$ cat src/rtl/microcpu_pkg.sv
// microcpu_pkg: opcode constants, sequencer state encoding and PC width
// shared by the microcpu decoder and sequencer.
package microcpu_pkg;
    localparam int PC_WIDTH = 12;
    localparam logic [3:0] OP_NOP = 4'h0;
    localparam logic [3:0] OP_ADD = 4'h1;
    localparam logic [3:0] OP_SUB = 4'h2;
    localparam logic [3:0] OP_MUL = 4'h3;
    localparam logic [3:0] OP_AND = 4'h4;
    localparam logic [3:0] OP_OR  = 4'h5;
    localparam logic [3:0] OP_JMP = 4'h6;
    localparam logic [3:0] OP_LUI = 4'h7;
    localparam logic [3:0] OP_LLI = 4'h8;
    typedef enum logic [2:0] {
        ST_IDLE,
        ST_FETCH,
        ST_DECODE,
        ST_EXEC,
        ST_WB
    } seq_state_t;
endpackage

$ cat src/rtl/microcpu_sequencer.sv
// microcpu_sequencer: fetch/decode/execute/writeback FSM owning pc, instr and
// the retire counter; MUL waits MUL_LATENCY cycles in EXEC before retiring.
module microcpu_sequencer #(
    parameter int PC_WIDTH    = 12,
    parameter int MUL_LATENCY = 3
) (
    input  logic                clk,
    input  logic                rst,
    input  logic                run,
    output logic                imem_req,
    output logic [PC_WIDTH-1:0] imem_addr,
    input  logic [15:0]         imem_rdata,
    input  logic                imem_valid,
    output logic [15:0]         instr,
    input  logic [3:0]          dec_alu_op,
    input  logic                dec_reg_write,
    input  logic                dec_load_pc,
    input  logic [PC_WIDTH-1:0] dec_load_pc_val,
    output logic                rf_we,
    output logic [PC_WIDTH-1:0] pc,
    output logic                busy,
    output logic                retired,
    output logic [31:0]         retire_count
);
    import microcpu_pkg::*;

    seq_state_t state, state_next;
    logic [3:0] wait_cnt;

    always_ff @(posedge clk) begin
        if (rst) begin
            state        <= ST_IDLE;
            pc           <= '0;
            instr        <= '0;
            wait_cnt     <= '0;
            retire_count <= '0;
        end else begin
            state <= state_next;
            if (state == ST_FETCH && imem_valid)
                instr <= imem_rdata;
            if (state == ST_DECODE && dec_alu_op == OP_MUL)
                wait_cnt <= 4'(MUL_LATENCY - 1);
            else if (state == ST_EXEC && wait_cnt != 4'd0)
                wait_cnt <= wait_cnt - 4'd1;
            // Retirement is the only place pc and the counter move.
            if (state == ST_WB) begin
                pc           <= dec_load_pc ? dec_load_pc_val : pc + 1'b1;
                retire_count <= retire_count + 32'd1;
            end
        end
    end

    always_comb begin
        state_next = state;
        unique case (state)
            ST_IDLE:   state_next = run ? ST_FETCH : ST_IDLE;
            ST_FETCH:  state_next = imem_valid ? ST_DECODE : ST_FETCH;
            ST_DECODE: state_next = (dec_alu_op == OP_MUL) ? ST_EXEC : ST_WB;
            ST_EXEC:   state_next = (wait_cnt == 4'd0) ? ST_WB : ST_EXEC;
            ST_WB:     state_next = run ? ST_FETCH : ST_IDLE;
            default:   state_next = ST_IDLE;
        endcase
    end

    assign imem_req  = state == ST_FETCH;
    assign imem_addr = pc;
    assign retired   = state == ST_WB;
    assign rf_we     = retired && dec_reg_write;
    assign busy      = state != ST_IDLE;
endmodule

$ cat config.mk
export PLATFORM = ihp-sg13g2
export DESIGN_NAME = microcpu_sequencer
export DESIGN_NICKNAME = d
export VERILOG_FILES = /design/src/rtl/microcpu_pkg.sv /design/src/rtl/microcpu_sequencer.sv
export SDC_FILE = /design/constraint.sdc
export NUM_CORES = 1
export LEC_CHECK = 0
export ABC_AREA = 1
export BUFFER_PORTS_ARGS = -buffer_cell sg13g2_buf_4
export CAP_MARGIN = 20
export CORE_ASPECT_RATIO = 2
export CORE_UTILIZATION = 47
export CTS_CLUSTER_SIZE = 8
export DETAILED_ROUTE_END_ITERATION = 10
export GPL_TIMING_DRIVEN = 0
export MAX_ROUTING_LAYER = Metal4
export PLACE_DENSITY = 0.89
export SYNTH_ARGS = -nofsm -noshare
export SYNTH_HDL_FRONTEND = slang
export SYNTH_SLANG_ARGS = --single-unit
$ cat constraint.sdc
create_clock -name clk -period 1.45 [get_ports clk]
set_input_delay 0.435 -clock clk [delete_from_list [all_inputs] [get_ports clk]]
set_output_delay 0.435 -clock clk [all_outputs]
set_load 0.02 [all_outputs]
==> impl_results.md, run 1 <==
- Top cell type's share of synthesized area: 54.4%
- DR vias/cell: 5.50
- Final worst slack: -402 ps
- Fin. Hold Viols: 0
- R2R Path Start: state[2]$_SDFF_PP0_
- Initial core utilization: 47.7%
- Synthesized flop and latch total: 67
- Drt first pass iters: 4
- Gpl congestion: 0.622
- Ys flop type: dfrbpq_1
- Sw Pwr: 0.837 mW
- DR WL/cell: about 24 um
- CTS Buffer Depth: 2
- Antenna Cells: 0
- Final wirelength: 16.5 mm
- Status: finished, violations left
- Mapped Cells: 409
- Tap cells: 0
- # port buffers: 112
- # setup viols final: 16
- Final Critical Period: 1850 ps
- Type of origin of the critical path: flip-flop
- Logic pwr share: about 5.0%
- Yosys warnings: 1
- Commonest cells in the netlist: dfrbpq_1, inv_1, nor2_1
- Final HPWL DP: 11.8 mm
- Num rows: 42
- GRT overflow: 0
- Fillcell total: 484
- Design Area, Final: 9800 sq um
- Layout Nets: just over 700
- Worst hold path class: flip-flop to flip-flop
- Sw Share: between 10% and 20%
- Root buffer cell: buf_8
- Peak VDD IR: 4980 uV
- Initial antenna violation count: 0
- Leakage Power: 274 nW
- Die H: 195 um
- Crit path launch: state[2]$_SDFF_PP0_
- Final ANT Viol Nets: 0
- Finished Layout Cells: 686
- Worst setup EP type: flip-flop
- CP arrival: 2010 ps
- Final period utilization: 128%
- Sequential Power Share: approximately half
- Layout Area Growth over Synthesis: 62.4%
- Clock network power share: 45.6%
- Via count: 3770
- Full die area: around 22000 sq um
- PD cells: 530 nW/um^2
- Core area: 12700 sq um
- Peak Freq: around 540 MHz
- Placement Cell Area: 8270 sq um
- Distinct cells, synth: 21
- Synth Area per Inst: between 10 and 15 sq um
- Worst skew pair latency: approximately 290 ps
- Least-Margin Pin Slew: 290 ps
- DRC Markers: 0
- Seq/Total Area, Yosys: between 50 and 60%
- Largest net degree at the start of global routing: 17
- Failing checks: fanout limit, setup timing
- Worst Path Max Fanout: 3
- Max-cap violations: 0
- Register area: 3300 sq um
- Die width: 115 um
- Post-Syn Area: 6040 sq um
- Clock slew at reported path FFs: 30 ps
- Initial drt markers: slightly below 300
- Hold path startpoint: instr[4]$_SDFFE_PP0P_
- Rel. slew slack: 88.4%
- Total CTS buffers: 17
- Critical path required time: 1610 ps
- Tot Pwr: 5.20 mW
- Biggest area consumer among synthesized cells: dfrbpq_1
- Ports: approximately 110
- Slew Limit Fails: 0
- First-pass GRT wire length: 24.3 mm
- WS Path Type: flip-flop to flip-flop
- CTS tree: built
- CTS H-tree depth: 4
- Clock skew: 7.78 ps
- Final setup TNS: -4450 ps
- Footprint of the multi-input gates: 2350 sq um
- All-Layer GR Usage: a little over an eighth
- Clock sink count: 67
- Post-CTS Hold Fix Bufs: 0
- Share of layout cells above drive strength 1: a little under a third
- Max-fanout violation count: 1
- Vias in the first global route: between 3000 and 4000
- RSZ-0062 raised after global routing: true
- Cell-internal power: 4.36 mW
- Synth area leaders: dfrbpq_1, nor2_1, inv_1
- DP Cell Count: 601
## critical path, stage by stage, from the launching register on
cell and delay [ps]:
dfrbpq_2 200, inv_4 30, nor3_2 140, buf_1 100, nand3_1 110, nor3_2 120, nand4_1 120, buf_2 120
nor3_2 120, nand4_1 120, buf_2 120, buf_2 80, nor2_2 90, inv_2 60, nor2_2 80, buf_1 90
nor3_2 40
## final timing paths
kind	slack, ps	to	cells past startpoint
setup / recovery	-400	retire_count[26]$_SDFFE_PP0P_	16
hold / removal	290	instr[4]$_SDFFE_PP0P_	2
setup reg to reg	-400	retire_count[26]$_SDFFE_PP0P_	16
hold reg to reg	290	instr[4]$_SDFFE_PP0P_	2
## power by group through the flow
stage	logic, mW	registers, mW	clock network [mW]
after floorplan	0.0922	2.60	0
after global placement	0.233	2.58	0
after detailed placement	0.246	2.58	0
after CTS	0.252	2.56	2.39
after global routing	0.283	2.57	2.49
final	0.261	2.56	2.37
## placed cells by master, fill, tap and decap left out, drive strengths merged, types with 6 or more instances in the layout
master	instances
nand3	6
nand4	10
nand2b	6
nor2	55
a21oi	39
a221oi	6
inv	80
dfrbpq	67
buf	224
nor2b	10
nand2	38
o21ai	25
tiehi	67
nor3	42
## flip-flops by register name (all words and copies together) (netlist names)
| name | count |
|---|---|
| imem_addr | 12 |
| retire_count | 32 |
| instr | 16 |
| state | 3 |
| wait_cnt | 4 |
## routing by layer
metal | vias to the layer above | routed length, um | track usage [%]
Metal1 | 1852 | - | -
Metal2 | 1697 | 10100 | 30.5
Metal3 | 221 | 4950 | 10.5
Metal4 | 0 | 1500 | 0.600
Metal5 | - | 0 | -
## logic make-up after synthesis
kind of cell | Yosys count | share of synthesized area [%]
buffers and inverters | 93 | 9.17
AOI/OAI and AO/OA | 76 | 12.2
xor gates and xnor gates | 1 | 0.240
and+or+nand+nor | 171 | 23.9
DFF | 67 | 54.4
other | 1 | 0.120
## what timing repair did
item | CTS | global route
gates cloned | 0 | 0
setup buffers | 42 | 34
pin swaps | 16 | 28
gates resized for setup | 38 | 42
endpoints found under the setup margin | 29 | 30
## stage by stage
stage	worst slack [ps]	util (%)	hold WS (ps)
final	-402	77.5	286
after floorplan	-192	-	266
after CTS	-386	75.3	291
after global routing	-509	77.5	306
after detailed placement	-669	65.3	282
after global placement	-545	64.5	277
## area by class of cell
class	instances	share of cell area (%)
Clock inverter	13	0.722
Multi-Input combinational cell	248	24.0
Clock buffer	19	7.79
Timing Repair Buffer	180	22.9
Sequential cell	67	33.7
Tie cell	67	4.96
Inverter	67	4.00
Buffer	25	1.93
Power figures use the tool's default switching activity.
==> run 2: changes to the inputs <==
CORE_MARGIN = 25   (was unset)
==> run 2 against run 1 <==
The flow still finishes with violations (fanout limit, setup timing); combinational power grew 5%; non-clock buffer count shrank 7; clock power is essentially flat; cell count shrank 1.0%; count of clock-buffer cells in the layout is the same; first-iteration DRC count grew 24%; final area grew 0.28%; sequential power is essentially flat; fmax grew 2.5%; critical endpoint unchanged; setup slack gained 45 ps; sequential cell count is the same.
==> impl_results.md, run 2 (same netlist as run 1, synthesis figures left out) <==
- Die H: 210 um
- Crit path cell chain: inv_4 > nor3_2 > nand3_1 > nor3_2 > nand4_1 > buf_2 > nor3_2 > nand4_1 > buf_1 > buf_2 > nor2_2 > inv_2 > nor2b_2 > nor2_1 > nor3_2
- Post-CTS Hold Fix Bufs: 0
- # setup viols final: 16
- Final HPWL DP: 12.9 mm
- CTS Buffer Depth: 2
- Largest net degree at the start of global routing: 17
- GRT overflow: 0
- Rel. slew slack: approximately 85%
- Commonest non-fill, non-tap cell in the layout: buf_4
- Top cell by count, worst path: nor3_2
- Max-fanout violation count: 1
- Ports: 114
- Via count: between 3000 and 4000
- Tot Pwr: 5.22 mW
- Failing checks: fanout limit, setup timing
- Total CTS buffers: 17
- Design Area, Final: 9830 sq um
- Peak VDD IR: 4060 uV
- # port buffers: 112
- Clock slew at reported path FFs: 30 ps
- Slew Limit Fails: 0
- Final Critical Period: 1810 ps
- Final worst slack: -357 ps
- Max-cap violations: 0
- Worst hold path class: flip-flop to flip-flop
- Crit-path max cell delay: ~200 ps
- Hold Path Stages: 2
- DRC Markers: 0
- Root buffer cell: buf_8
- Full die area: 27400 sq um
- Leakage Power: roughly 270 nW
- CP arrival: ~2000 ps
- Highest-delay cell along the critical path: dfrbpq_2
- Number of flip-flops under the largest register name: 32
- Worst skew pair latency: 300 ps
- Stages on worst setup path: 15
- Top reg by flops: retire_count
- Clock sink count: 67
- Final Util: 77.7%
- Final period utilization: 125%
- All-Layer GR Usage: 11.5%
- PD cells: between 500 and 600 nW/um^2
- Drt first pass iters: 7
- Peak Freq: 553 MHz
- Core area: 12700 sq um
- DR vias/cell: 5.41
- First-pass GRT wire length: roughly 25 mm
- Fillcell total: 495
- Crit path buf inv count: 5
- Reg2reg path depth: 15
- Initial core utilization: 47.7%
- Least-Margin Pin Slew: 368 ps
- CTS tree: built
- Worst Path Max Fanout: 3
- CTS H-tree depth: 4
- Placement Cell Area: about 8300 sq um
- CP top delay family: simple AND/OR/NAND/NOR gates
- Vias in the first global route: 3345
- DR WL/cell: 25.7 um
- Num rows: 42
- Final wirelength: 17.4 mm
- Fin. Hold Viols: 0
- Most frequent cells in the layout: buf_4, buf_1, inv_1
- Type of origin of the critical path: flip-flop
- Share of layout cells above drive strength 1: roughly 30%
- Layout Area Growth over Synthesis: 62.8%
- Status: finished, violations left
- Critical path required time: 1620 ps
- Tap cells: 0
- Layout Nets: 704
- Initial antenna violation count: 0
- Clock skew: 7.91 ps
- RSZ-0062 raised after global routing: true
- Worst reg2reg setup slack: -360 ps
- Final setup TNS: -3270 ps
- WS Path Type: flip-flop to flip-flop
- Gpl congestion: 0.687
- Worst setup EP type: flip-flop
- Die width: ~130 um
- Final ANT Viol Nets: 0
- Initial drt markers: 368
- Antenna Cells: 0
run 2: cell types whose count changed in the layout (fill, tap and decap cells not counted), moves of 2 or more:
cell	change
nor2_2	-3
buf_4	-4
nor3_1	+2
inv_2	-2
nor3_2	-2
buf_16	+3
buf_2	-5
buf_1	-2
nor2_1	+3
run 2: cell type report:
type | instances | area, sq um | share of cell area (%)
repair buffers | 172 | 2240 | 22.8
tie cells | 67 | 486 | 4.95
multi-input cells | 248 | 2330 | 23.7
inverters | 67 | 401 | 4.08
clock inverters | 13 | 70.8 | 0.720
flip-flops and latches | 67 | 3310 | 33.6
plain buffers | 26 | 229 | 2.33
clock buffers | 19 | 764 | 7.77
run 2: final timing paths:
path / from / endpoint
setup / recovery: state[2]$_SDFF_PP0_ / retire_count[26]$_SDFFE_PP0P_
hold / removal: instr[9]$_SDFFE_PP0P_ / instr[9]$_SDFFE_PP0P_
setup reg to reg: state[2]$_SDFF_PP0_ / retire_count[26]$_SDFFE_PP0P_
hold reg to reg: instr[9]$_SDFFE_PP0P_ / instr[9]$_SDFFE_PP0P_
run 2: routing by layer:
layer / vias to the layer above / global-route usage (%) / routed length [um]
Metal1: 1845 / - / -
Metal2: 1647 / 25.3 / 10800
Metal3: 178 / 9.48 / 5530
Metal4: 0 / 0.398 / 1130
Metal5: - / - / 0
run 2: worst reg2reg max path, stage by stage (launching register included):
cell	delay, ps
dfrbpq_2	200
inv_4	30
nor3_2	120
nand3_1	180
nor3_2	120
nand4_1	110
buf_2	110
nor3_2	110
nand4_1	150
buf_1	120
buf_2	100
nor2_2	90
inv_2	50
nor2b_2	70
nor2_1	60
nor3_2	70
run 2: per-stage QoR:
| stage | hold slack [ps] | setup WS (ps) | cells |
|---|---|---|---|
| finish | 290 | -357 | 679 |
| floorplan | 266 | -192 | 475 |
| global route | 302 | -465 | 679 |
| CTS | 292 | -367 | 659 |
| global placement | 279 | -520 | 587 |
| detailed placement | 283 | -644 | 601 |
run 2: repair_timing:
item / CTS / global route
setup endpoints to repair: 28 / 34
resized for setup: 35 / 41
setup buffers: 26 / 33
pin swaps: 10 / 27
run 2: power by group:
part / total, mW / switching (mW) / internal [mW]
Clock: 2.38 / 0.690 / 1.69
Sequential: 2.57 / 0.0146 / 2.55
Combinational: 0.275 / 0.148 / 0.127
Total: 5.22 / 0.852 / 4.37
==> run 3: changes to the inputs <==
REMOVE_ABC_BUFFERS = 1   (was unset)
TNS_END_PERCENT = 30   (was unset)
==> run 3 against run 2 <==
The flow still finishes with violations (fanout limit, setup timing); cell count is 4.4% lower; die area stayed put; final area is 4.5% lower; global-route usage is 0.41 points lower; combinational power is 5% lower; clock power hardly changed; critical path depth is 5 lower; setup slack better by 120 ps; clock skew is 4.1 ps higher; sequential share of layout area is 1.4 points higher; critical path type unchanged.
==> impl_results.md, run 3 (same netlist as run 1, synthesis figures left out) <==
- Status: finished, violations left
- Failing checks: fanout limit, setup timing
- Initial antenna violation count: 0
- GRT overflow: 0
- RSZ-0062 raised after global routing: true
- Critical path required time: ~1600 ps
- All-Layer GR Usage: 11.1%
- Max-cap violations: 0
- DRC Markers: 0
- Peak Freq: ~590 MHz
- Final period utilization: 117%
- Initial drt markers: 217
- Root buffer cell: buf_8
- Rel. slew slack: 86.9%
- CTS tree: built
- # port buffers: roughly 110
- Die width: 130 um
- CTS Buffer Depth: 2
- Leakage Power: between 200 and 300 nW
- Peak VDD IR: 4490 uV
- Final HPWL DP: 12.1 mm
- Final ANT Viol Nets: 0
- Top cell by count, worst path: nand4_1
- Number of flip-flops under the largest register name: 32
- CP top delay family: simple AND/OR/NAND/NOR gates
- CTS H-tree depth: 4
- Core area: 12700 sq um
- Final Util: 74.2%
- Worst skew pair latency: 300 ps
- Clock slew at reported path FFs: approximately 30 ps
- Least-Margin Pin Slew: 329 ps
- Commonest non-fill, non-tap cell in the layout: buf_4
- Gpl congestion: between 0.6 and 0.7
- Top reg by flops: retire_count
- Final wirelength: 16.5 mm
- Drt first pass iters: 5
- Layout Nets: slightly below 700
- Share of layout cells above drive strength 1: 27.1%
- Antenna Cells: 0
- Type of origin of the critical path: flip-flop
- Clock skew: between 10 and 15 ps
- PD cells: 553 nW/um^2
- Worst hold path class: flip-flop to flip-flop
- WHS: 292 ps
- Clock sink count: 67
- Max-fanout violation count: 1
- CP arrival: 1870 ps
- Tot Pwr: 5.19 mW
- Crit path cell chain: nand4_1 > nor3_2 > nand4_1 > nor3_2 > nand4_1 > buf_2 > nor3_2 > buf_1 > nand4_1 > nor2b_1
- Worst setup EP type: flip-flop
- Ports: 114
- Crit-path max cell delay: 240 ps
- DR WL/cell: 25.5 um
- Num rows: 42
- Worst Path Max Fanout: 5
- Crit path buf inv count: 2
- Die H: 210 um
- Slew Limit Fails: 0
- Initial core utilization: 47.7%
- Worst setup slack after placement: -694 ps
- Fillcell total: 514
- Total CTS buffers: 17
- Placement Cell Area: slightly above 8000 sq um
- Via count: ~3500
- WS Path Type: flip-flop to flip-flop
- Most frequent cells in the layout: buf_4, inv_1, tiehi
- Highest-delay cell along the critical path: nand4_1
- Layout Area Growth over Synthesis: 55.5%
- Final worst slack: -241 ps
- DR vias/cell: 5.39
- First-pass GRT wire length: 24.3 mm
- # setup viols final: 16
- Vias in the first global route: 3324
- Full die area: 27400 sq um
- Largest net degree at the start of global routing: 17
- Design Area, Final: between 9000 and 10000 sq um
- Tap cells: 0
- Post-CTS Hold Fix Bufs: 0
- Final Critical Period: roughly 1700 ps
- Fin. Hold Viols: 0
==> run 3: cell count changes in the layout (fill, tap and decap cells not counted), moves of 5 or more <==
cell	previous run	this run
buf_1	75	47
dfrbpq_2	13	5
dfrbpq_1	54	62
nor3_2	10	5
inv_1	70	75
nor3_1	32	37
==> run 3: report_power, final <==
| group | internal, mW | switching (mW) |
|---|---|---|
| clock | 1.68 | 0.683 |
| sequential | 2.55 | 0.0159 |
| combinational | 0.120 | 0.141 |
==> run 3: what timing repair did <==
action,CTS,global route
gates cloned,0,0
setup buffers,21,14
setup endpoints to repair,29,28
pin swaps,10,12
resized for setup,25,22
==> run 3: area by class of cell <==
class	instances	area, sq um	area share [%]
inverter	67	388	4.14
timing repair buffer	170	2120	22.6
clock buffer	17	749	7.98
clock inverter	13	70.8	0.754
tie	67	486	5.18
multi-input combinational	248	2280	24.2
sequential	67	3290	35.1
==> run 3: final timing paths <==
| kind | start | endpoint | slack, ps | cells past startpoint |
|---|---|---|---|---|
| worst min-delay path | instr[4]$_SDFFE_PP0P_ | instr[4]$_SDFFE_PP0P_ | 290 | 2 |
| worst max-delay path | retire_count[9]$_SDFFE_PP0P_ | retire_count[31]$_SDFFE_PP0P_ | -240 | 10 |
| worst min register to register | instr[4]$_SDFFE_PP0P_ | instr[4]$_SDFFE_PP0P_ | 290 | 2 |
| worst max register to register | retire_count[9]$_SDFFE_PP0P_ | retire_count[31]$_SDFFE_PP0P_ | -240 | 10 |
==> run 3: metrics by stage <==
stage | instances | setup TNS [ps]
2_1_floorplan | 449 | -5000
3_3_place_gp | 562 | -13180
3_5_place_dp | 586 | -7190
4_1_cts | 636 | -2990
5_1_grt | 649 | -4250
6_report | 649 | -1940
==> run 3: metal layers <==
metal,GRT usage (%),wire (um)
Metal5,-,0
Metal2,22.9,9320
Metal4,0,939
Metal3,10.6,6280
==> run 3: worst min-delay path: stages (launching register included) <==
cell and delay, ps:
dfrbpq_1 180, inv_1 30, a21oi_1 50
